## src/rtl/serdes_align_pkg.sv

```systemverilog
// Shared types, widths and the byte-rotate helper for the deserializer
// word-alignment controller.
package serdes_align_pkg;

  localparam int unsigned LANE_W = 8;
  localparam int unsigned ROT_W  = 3;

  typedef enum logic [2:0] {
    RST_SERDES,
    WAIT_RDY,
    SETTLE,
    SCAN,
    DONE,
    FAIL
  } align_state_t;

  // Right-rotate an 8-bit word: low byte of {w,w} >> r.
  function automatic logic [LANE_W-1:0] rotr8(input logic [LANE_W-1:0] w,
                                              input logic [ROT_W-1:0]  r);
    logic [2*LANE_W-1:0] ww;
    ww = {w, w} >> r;
    return ww[LANE_W-1:0];
  endfunction

endpackage

```

## src/rtl/lane_rotate.sv

```systemverilog
// Registered 8-bit rotator: one per lane, applies the stored rotation.
module lane_rotate
  import serdes_align_pkg::*;
(
  input  logic              clock,
  input  logic              reset,
  input  logic [LANE_W-1:0] word,
  input  logic [ROT_W-1:0]  rot,
  output logic [LANE_W-1:0] rot_word
);

  logic [LANE_W-1:0] word_q;
  logic [LANE_W-1:0] word_d;

  always_comb begin
    word_d = rotr8(word, rot);
  end

  always_ff @(posedge clock or posedge reset) begin
    if (reset) begin
      word_q <= '0;
    end else begin
      word_q <= word_d;
    end
  end

  assign rot_word = word_q;

endmodule

```

## src/rtl/serdes_align_ctrl.sv

```systemverilog
// Deserializer startup sequencer and per-lane word-alignment controller:
// reset, IDELAY wait, training settle, per-lane rotation scan, realigned bus.
module serdes_align_ctrl
  import serdes_align_pkg::*;
#(
  parameter int unsigned       LANES         = 32,
  parameter logic [LANE_W-1:0] PATTERN       = 8'hF0,
  parameter int unsigned       RST_CYCLES    = 16,
  parameter int unsigned       SETTLE_CYCLES = 64,
  parameter int unsigned       MATCH_COUNT   = 16
) (
  input  logic                    clock,
  input  logic                    reset,
  input  logic                    idelay_rdy,
  input  logic                    start,
  input  logic [LANES*LANE_W-1:0] sample,
  output logic                    serdes_reset,
  output logic                    train_req,
  output logic [LANES*LANE_W-1:0] aligned_sample,
  output logic [LANES-1:0]        lane_ok,
  output logic                    aligned,
  output logic                    error,
  output logic                    busy
);

  localparam int unsigned TIMER_MAX  = (RST_CYCLES > SETTLE_CYCLES) ? RST_CYCLES : SETTLE_CYCLES;
  localparam int unsigned TIMER_W    = $clog2(TIMER_MAX + 1);
  localparam int unsigned LANE_CNT_W = $clog2(LANES + 1);
  localparam int unsigned LANE_IDX_W = (LANES > 1) ? $clog2(LANES) : 1;
  localparam int unsigned MATCH_W    = $clog2(MATCH_COUNT + 1);

  align_state_t                  state_q, state_d;
  logic [TIMER_W-1:0]            timer_q, timer_d;
  logic [LANE_CNT_W-1:0]         lane_q, lane_d;
  logic [ROT_W-1:0]              rot_q, rot_d;
  logic [MATCH_W-1:0]            match_q, match_d;
  logic [LANES-1:0][ROT_W-1:0]   rot_tab_q, rot_tab_d;
  logic [LANES-1:0]              lane_ok_q, lane_ok_d;
  logic                          serdes_reset_q, serdes_reset_d;
  logic                          train_req_q, train_req_d;
  logic                          aligned_q, aligned_d;
  logic                          error_q, error_d;

  logic [LANES-1:0][LANE_W-1:0]  lanes_w;
  logic [LANE_IDX_W-1:0]         lane_idx;
  logic [LANE_W-1:0]             cur_word;
  logic                          scan_hit;
  logic                          restart;

  assign lanes_w  = sample;
  assign lane_idx = lane_q[LANE_IDX_W-1:0];
  assign cur_word = lanes_w[lane_idx];
  assign scan_hit = (rotr8(cur_word, rot_q) == PATTERN);

  always_comb begin
    state_d        = state_q;
    timer_d        = timer_q;
    lane_d         = lane_q;
    rot_d          = rot_q;
    match_d        = match_q;
    rot_tab_d      = rot_tab_q;
    lane_ok_d      = lane_ok_q;
    serdes_reset_d = serdes_reset_q;
    train_req_d    = train_req_q;
    aligned_d      = aligned_q;
    error_d        = error_q;
    restart        = 1'b0;

    case (state_q)
      RST_SERDES: begin
        serdes_reset_d = 1'b1;
        train_req_d    = 1'b0;
        if (timer_q == TIMER_W'(RST_CYCLES - 1)) begin
          state_d        = WAIT_RDY;
          serdes_reset_d = 1'b0;
          timer_d        = '0;
        end else begin
          timer_d = timer_q + 1'b1;
        end
      end
      WAIT_RDY: begin
        if (idelay_rdy) begin
          state_d     = SETTLE;
          train_req_d = 1'b1;
          timer_d     = '0;
        end
      end
      SETTLE: begin
        if (!idelay_rdy) begin
          restart = 1'b1;
        end else if (timer_q == TIMER_W'(SETTLE_CYCLES - 1)) begin
          state_d = SCAN;
          timer_d = '0;
          lane_d  = '0;
          rot_d   = '0;
          match_d = '0;
        end else begin
          timer_d = timer_q + 1'b1;
        end
      end
      SCAN: begin
        if (!idelay_rdy) begin
          restart = 1'b1;
        end else if (lane_q == LANE_CNT_W'(LANES)) begin
          // Every lane visited: one extra cycle to settle the verdict.
          train_req_d = 1'b0;
          if (&lane_ok_q) begin
            state_d   = DONE;
            aligned_d = 1'b1;
          end else begin
            state_d = FAIL;
            error_d = 1'b1;
          end
        end else if (scan_hit) begin
          if (match_q == MATCH_W'(MATCH_COUNT - 1)) begin
            rot_tab_d[lane_idx] = rot_q;
            lane_ok_d[lane_idx] = 1'b1;
            lane_d              = lane_q + 1'b1;
            rot_d               = '0;
            match_d             = '0;
          end else begin
            match_d = match_q + 1'b1;
          end
        end else begin
          match_d = '0;
          if (rot_q == ROT_W'(LANE_W - 1)) begin
            lane_d = lane_q + 1'b1;
            rot_d  = '0;
          end else begin
            rot_d = rot_q + 1'b1;
          end
        end
      end
      DONE, FAIL: begin
        train_req_d = 1'b0;
        if (start) begin
          restart = 1'b1;
        end
      end
      default: begin
        restart = 1'b1;
      end
    endcase

    // Any restart drops back to deserializer reset with results cleared.
    if (restart) begin
      state_d        = RST_SERDES;
      timer_d        = '0;
      lane_d         = '0;
      rot_d          = '0;
      match_d        = '0;
      rot_tab_d      = '0;
      lane_ok_d      = '0;
      serdes_reset_d = 1'b1;
      train_req_d    = 1'b0;
      aligned_d      = 1'b0;
      error_d        = 1'b0;
    end
  end

  always_ff @(posedge clock or posedge reset) begin
    if (reset) begin
      state_q        <= RST_SERDES;
      timer_q        <= '0;
      lane_q         <= '0;
      rot_q          <= '0;
      match_q        <= '0;
      rot_tab_q      <= '0;
      lane_ok_q      <= '0;
      serdes_reset_q <= 1'b1;
      train_req_q    <= 1'b0;
      aligned_q      <= 1'b0;
      error_q        <= 1'b0;
    end else begin
      state_q        <= state_d;
      timer_q        <= timer_d;
      lane_q         <= lane_d;
      rot_q          <= rot_d;
      match_q        <= match_d;
      rot_tab_q      <= rot_tab_d;
      lane_ok_q      <= lane_ok_d;
      serdes_reset_q <= serdes_reset_d;
      train_req_q    <= train_req_d;
      aligned_q      <= aligned_d;
      error_q        <= error_d;
    end
  end

  for (genvar i = 0; i < LANES; i++) begin : g_lane
    lane_rotate u_lane_rotate (
      .clock    (clock),
      .reset    (reset),
      .word     (sample[i*LANE_W +: LANE_W]),
      .rot      (rot_tab_q[i]),
      .rot_word (aligned_sample[i*LANE_W +: LANE_W])
    );
  end

  assign serdes_reset = serdes_reset_q;
  assign train_req    = train_req_q;
  assign lane_ok      = lane_ok_q;
  assign aligned      = aligned_q;
  assign error        = error_q;
  assign busy         = (state_q != DONE) && (state_q != FAIL);

endmodule

```

## config.mk

```make
export PLATFORM = ihp-sg13g2
export DESIGN_NAME = serdes_align_ctrl
export DESIGN_NICKNAME = d
export VERILOG_FILES = /design/src/rtl/serdes_align_pkg.sv /design/src/rtl/lane_rotate.sv /design/src/rtl/serdes_align_ctrl.sv
export SDC_FILE = /design/constraint.sdc
export NUM_CORES = 1
export LEC_CHECK = 0
export ABC_AREA = 1
export BUFFER_PORTS_ARGS = -buffer_cell sg13g2_buf_2
export CORE_AREA = 22 22 337 340
export DETAILED_ROUTE_END_ITERATION = 10
export DIE_AREA = 0 0 359 362
export PLACE_DENSITY = 0.78
export SLEW_MARGIN = 20
export SYNTH_ARGS = -nofsm -noshare
export SYNTH_HDL_FRONTEND = slang
export SYNTH_SLANG_ARGS = --single-unit
```

## constraint.sdc

```tcl
create_clock -name clock -period 10.4 [get_ports clock]
set_input_delay 3.12 -clock clock [delete_from_list [all_inputs] [get_ports clock]]
set_output_delay 3.12 -clock clock [all_outputs]
set_load 0.01 [all_outputs]
```

---- Word level (Yosys, flattened, before mapping) ----
Cells that the tools add are included.
word-level totals
  logic and storage cells ................. 247
  output and inout port bits .............. 293
  input port bits ......................... 260
  bits in registers ....................... 412
cells by class
  magnitude comparators ................... 2
  bitwise gates (word level) .............. 1
  mux-type cells .......................... 81
  add/sub/neg operators ................... 4
  equal/unequal tests ..................... 24
  shift operators ......................... 33
  reductions and logical operators ........ 28
operators by type and width
  cell                                           number
  96-bit 2-to-1 mux                              6
  16-bit by 3-bit right shift with 8-bit output  33
  32-bit 2-to-1 mux                              6
  96-bit bitwise mux                             1
  3-bit 2-to-1 mux                               16
  6-bit 2-to-1 mux                               8
  8-bit binary-select mux with 5-bit select      1
  5-bit 2-to-1 mux                               7
  7-bit 2-to-1 mux                               5
  32-bit bitwise OR                              1
  32-bit AND reduction                           1
  3-bit != test (second input constant)          9
  1-bit 2-to-1 mux                               21
  7-bit case mux with 3 select lines             1
  3-bit demux with 5-bit select                  1
  7-bit AND reduction                            2
  2-bit nonzero test                             7
  3-bit case mux with 4 select lines             1
  6-bit case mux with 2 select lines             1
  4-bit AND reduction                            3
  5-bit case mux with 2 select lines             1
  5-bit AND reduction                            2
  3-bit == test (second input constant)          3
  8-bit == test (second input constant)          1
  27 further kinds                               35

---- Longest topological paths before layout ----
  depth after elaboration ................. 11
  mapped depth ............................ 27
  depth with buffers taken out ............ 22

---- By module ----
From an unflattened synthesis, not the netlist that was laid out.
second synthesis, totals
  cell total of the unflattened synthesis .. 3697
  area total of the unflattened synthesis .. 51227.2 um^2
modules (own cells, without submodules)
  module             times used  sequential area each (um^2)  cells each  area each (um^2)
  lane_rotate        32          391.9                        71          996.1
  serdes_align_ctrl  1           7642.3                       1425        19351.9

---- Least setup slack after synthesis ----
Ideal clock, no wire load.
  path type ............................... in2reg
  start ................................... in sample[220]
  end ..................................... reg rot_tab_q[47] in the netlist's numbering
  path buffers ............................ 4
  stages on the path ...................... 22
  library setup time ...................... 0.120 ns
  arrival time ............................ 4.489 ns
  data required time ...................... 10.280 ns
  slack ................................... 5.791 ns
  cells stage by stage .................... inv_1 -> nor2_1 -> nor2_1 -> nand2_1 -> nand2_1 -> nand2_2 -> nor2_2 -> nand3_1 -> nand2_1 -> nand2_1 -> nand2_2 -> nor2b_2 -> nand2_1 -> nand2_2 -> nand2_2 -> buf_8 -> nand2_2 -> buf_16 -> buf_16 -> buf_16 -> nand4_1 -> nand2_2
between the ends
  longest elaborated chain between the ends .. 6
ends and longest elaborated chain
  what                                           RTL line                  RTL
  start: declaration                             serdes_align_ctrl.sv:16   input logic [LANES*LANE_W-1:0] sample,
  8-bit binary-select mux with 5-bit select      serdes_align_ctrl.sv:52   assign cur_word = lanes_w[lane_idx];
  8-bit 2-to-1 mux (not written as such)         serdes_align_ctrl.sv:52
  16-bit by 3-bit right shift with 8-bit output  serdes_align_pkg.sv:21    ww = {w, w} >> r;
  8-bit == test                                  serdes_align_ctrl.sv:53   assign scan_hit = (rotr8(cur_word, rot_q) == PATTERN);
  2-bit nonzero test (no source line)            -
  5-bit AND reduction (no source line)           -
  end signal: assignment                         serdes_align_ctrl.sv:180  rot_tab_q <= rot_tab_d;
  end: declaration                               serdes_align_ctrl.sv:37   logic [LANES-1:0][ROT_W-1:0] rot_tab_q, rot_tab_d;
No other way between the ends. The select of a mux whose other input is x is not followed.
A chain may end at the register's enable or synchronous reset.

---- Worst setup path after layout ----
  start ................................... in sample[197]
  end ..................................... reg rot_tab_q[4] in the netlist's numbering
The elaborated chain is that of the path after synthesis.

==> impl_metrics.env <==
export IMPL_cts_resized=0
export IMPL_p_switching_uw=1059
export IMPL_final_hold_violation_count=0
export IMPL_clock_sinks=412
export IMPL_netlist_top_cells_area="dfrbpq_1 39%, nand2_1 11%, o21ai_1 11%, inv_1 5.2%, nor2_1 5.2%"
export IMPL_routed_wl_mm=124.6
export IMPL_p_comb_share_pct=18.4
export IMPL_endpoint_kind="flop"
export IMPL_final_cells=4521
export IMPL_rsz0062_at_grt="no"
export IMPL_critPathRequiredTime_ps=10570
export IMPL_n_antenna_cell=0
export IMPL_antenna_found_initial=0
export IMPL_max_slew_margin_pct=82.13
export IMPL_nWellTaps=0
export IMPL_die_y_um=362
export IMPL_ant_nets=0
export IMPL_finalCriticalPeriod_ps=5680
export IMPL_yosysWarnings=1
export IMPL_cts_clk_slew_worst_paths_ps=30
export IMPL_holdBufCountCts=0
export IMPL_cts_setup_buffers=0
export IMPL_p_sw_share_pct=23.83
export IMPL_dieWidth_um=359
export IMPL_p_clk_share_pct=31.3
export IMPL_overflow=0
export IMPL_reg2reg_depth=31
export IMPL_syn_area_per_cell_um2=13.37
export IMPL_fin_skew_ps=11.00
export IMPL_ys_seq_area_share_pct=39.43
export IMPL_synth_common_cells="804 x nand2_1, 606 x o21ai_1, 489 x inv_1"
export IMPL_fillers=5580
export IMPL_power_density_nw_per_um2=78.66
export IMPL_power_uw=4445
export IMPL_rows=83
export IMPL_worst_ep_arrival_time_ps=5860
export IMPL_final_nets=4778
export IMPL_final_area_um2=56510
export IMPL_synth_area_leader_cell="dfrbpq_1"
export IMPL_yosysMostFrequentCell="nand2_1"
export IMPL_start_util_pct=51.81
export IMPL_reg2reg_slack_ps=6350
export IMPL_ys_ff_latch=412
export IMPL_worstPathMaxFanout=8
export IMPL_status="completed"
export IMPL_crit_path_end="rot_tab_q[4]"
export IMPL_seq_power_share_pct=50.3
export IMPL_clk_latency_ps=300
export IMPL_cts_tree="done"
export IMPL_finalSetupViolCount=0
export IMPL_report_final_slew_viol_count=0
export IMPL_drc_errors=0
export IMPL_p_leak_uw=2.960
export IMPL_r2r_start="lane_q[0]"
export IMPL_r2r_end="rot_tab_q[4]"
export IMPL_yosysUniqueCellTypes=28
export IMPL_multi_input_comb_area_um2=23130
export IMPL_post_route_period_util_pct=54.62
export IMPL_grt_pass1_wl_mm=179.3
export IMPL_core_um2=98790
export IMPL_num_vias=26400
export IMPL_synth_area_um2=51190
export IMPL_intPower_uw=3383
export IMPL_grt_pass1_vias=25170
export IMPL_dp_cells=4455
export IMPL_pin_count=553
export IMPL_cts_htree_levels=3
export IMPL_netlist_instances=3829
export IMPL_drtIter0Drc=1613
export IMPL_drive_above_1_share_pct=18.98
export IMPL_gp_congestion=0.6016
export IMPL_wl_per_cell_um=27.56
export IMPL_setup_tns_ps=0
export IMPL_syn_nets=4089
export IMPL_ys_flop_type="dfrbpq_1"
export IMPL_crit_type="input port to flop"
export IMPL_hold_class="flop to flop"
export IMPL_grt_start_max_net_pins=9
export IMPL_cts_buffer_depth=3
export IMPL_maxCapViolations=0
export IMPL_dieArea_um2=130000
export IMPL_hpwlAfterDp_mm=103.5
export IMPL_post_dp_cell_area_um2=53550
export IMPL_critPathMaxStageDelay_ps=180
export IMPL_startpoint_type="input port"
export IMPL_area_delta_synth_final_pct=10.40
export IMPL_port_buffer_count=552
export IMPL_crit_path_top_delay_cell="buf_1"
export IMPL_fmax_ghz=0.1760
export IMPL_crit_start="sample[197]"
export IMPL_seq_area_um2=20180
export IMPL_worstMarginPinSlew_ps=448.2
export IMPL_grt_usage_pct=11.95
export IMPL_clockRootBuffer="buf_16"
export IMPL_fanout_violations=0
export IMPL_dr_pass1_iters=5
export IMPL_cp_common_cell="nand2_1"
export IMPL_ir_drop_uv=4958
export IMPL_min_path_cells=1
export IMPL_drt_vias_per_instance=5.840
export IMPL_numCtsBuffers=61
export IMPL_yosys_area_top_type_share_pct=39.43
flip-flops by register name, indices dropped and copies added (netlist names), 3 cells and up:
name / flops
lane_ok: 32
match_q: 5
rot_tab_q: 96
lane_q: 6
timer_q: 7
state_q: 3
g_lane.u_lane_rotate.rot_word: 256
rot_q: 3
cell families after synthesis:
group	share of synthesized area, %
simple gates	27.96
compound gates	15.27
buf+inv	15.38
flops	39.43
mux	1.950
critical path, delay by kind of cell:
family	cells	cell delay, ps
and+or+nand+nor	18	1370
buffers and inverters	9	1280
AOI/OAI and AO/OA	1	60
layout make-up:
| class | instances | area share (%) |
|---|---|---|
| Multi-Input combinational cell | 2654 | 40.93 |
| Clock buffer | 65 | 5.218 |
| Sequential cell | 412 | 35.72 |
| Clock inverter | 1 | 0.01926 |
| Timing Repair Buffer | 891 | 13.22 |
| Inverter | 498 | 4.903 |
metrics by stage:
stage	hold WS [ps]	utilization [%]	worst slack, ps
CTS	279.6	57.20	4685
global route	291.6	57.20	4382
finish	283.0	57.20	4720
detailed placement	271.2	54.21	4346
global placement	268.4	54.21	4417
floorplan	260.5	-	143.6
cells in the final DEF (no fill, tap or decap), types with 4 or more instances in the layout:
master    Yosys  final
buf_1        29    339
nor3_1       16     16
a21oi_2       9      9
dfrbpq_1    412    412
nand2_1     804    804
inv_4         3      4
nand4_1     104    104
mux2_1       55     55
nor2b_2       4      4
nor2_2       83     83
a21oi_1     228    228
buf_16       35     65
a22oi_1      11     11
o21ai_1     606    606
nand2b_1    109    109
nand2_2     135    135
nand3_1     108    108
nor4_1        4      4
nor2_1      366    366
inv_1       489    489
nor2b_1       9      9
buf_2        37    552
power by group through the flow:
stage	Clock, µW	Sequential [µW]	Combinational [µW]
finish	1390	2230	818
floorplan	0	2310	713
global placement	0	2250	798
CTS	1400	2230	812
detailed placement	0	2250	807
global route	1460	2240	904
how the worst min path moves through the flow:
stage / startpoint / endpoint
after floorplan: match_q[4] / match_q[4]
after global placement: match_q[4] / match_q[4]
after detailed placement: match_q[4] / match_q[4]
after CTS: match_q[4] / match_q[4]
after global routing: match_q[4] / match_q[4]
final: match_q[4] / match_q[4]
routing by layer:
metal | vias up | share of wire [%] | track usage, % | wire [µm]
Metal1 | 13880 | - | - | -
Metal2 | 11750 | 48 | 26.84 | 59340
Metal4 | 16 | 3.5 | 0.1064 | 4386
Metal5 | - | 0.15 | 0.03689 | 191
Metal3 | 762 | 49 | 21.25 | 60700
(Power assumes the default switching activity.)
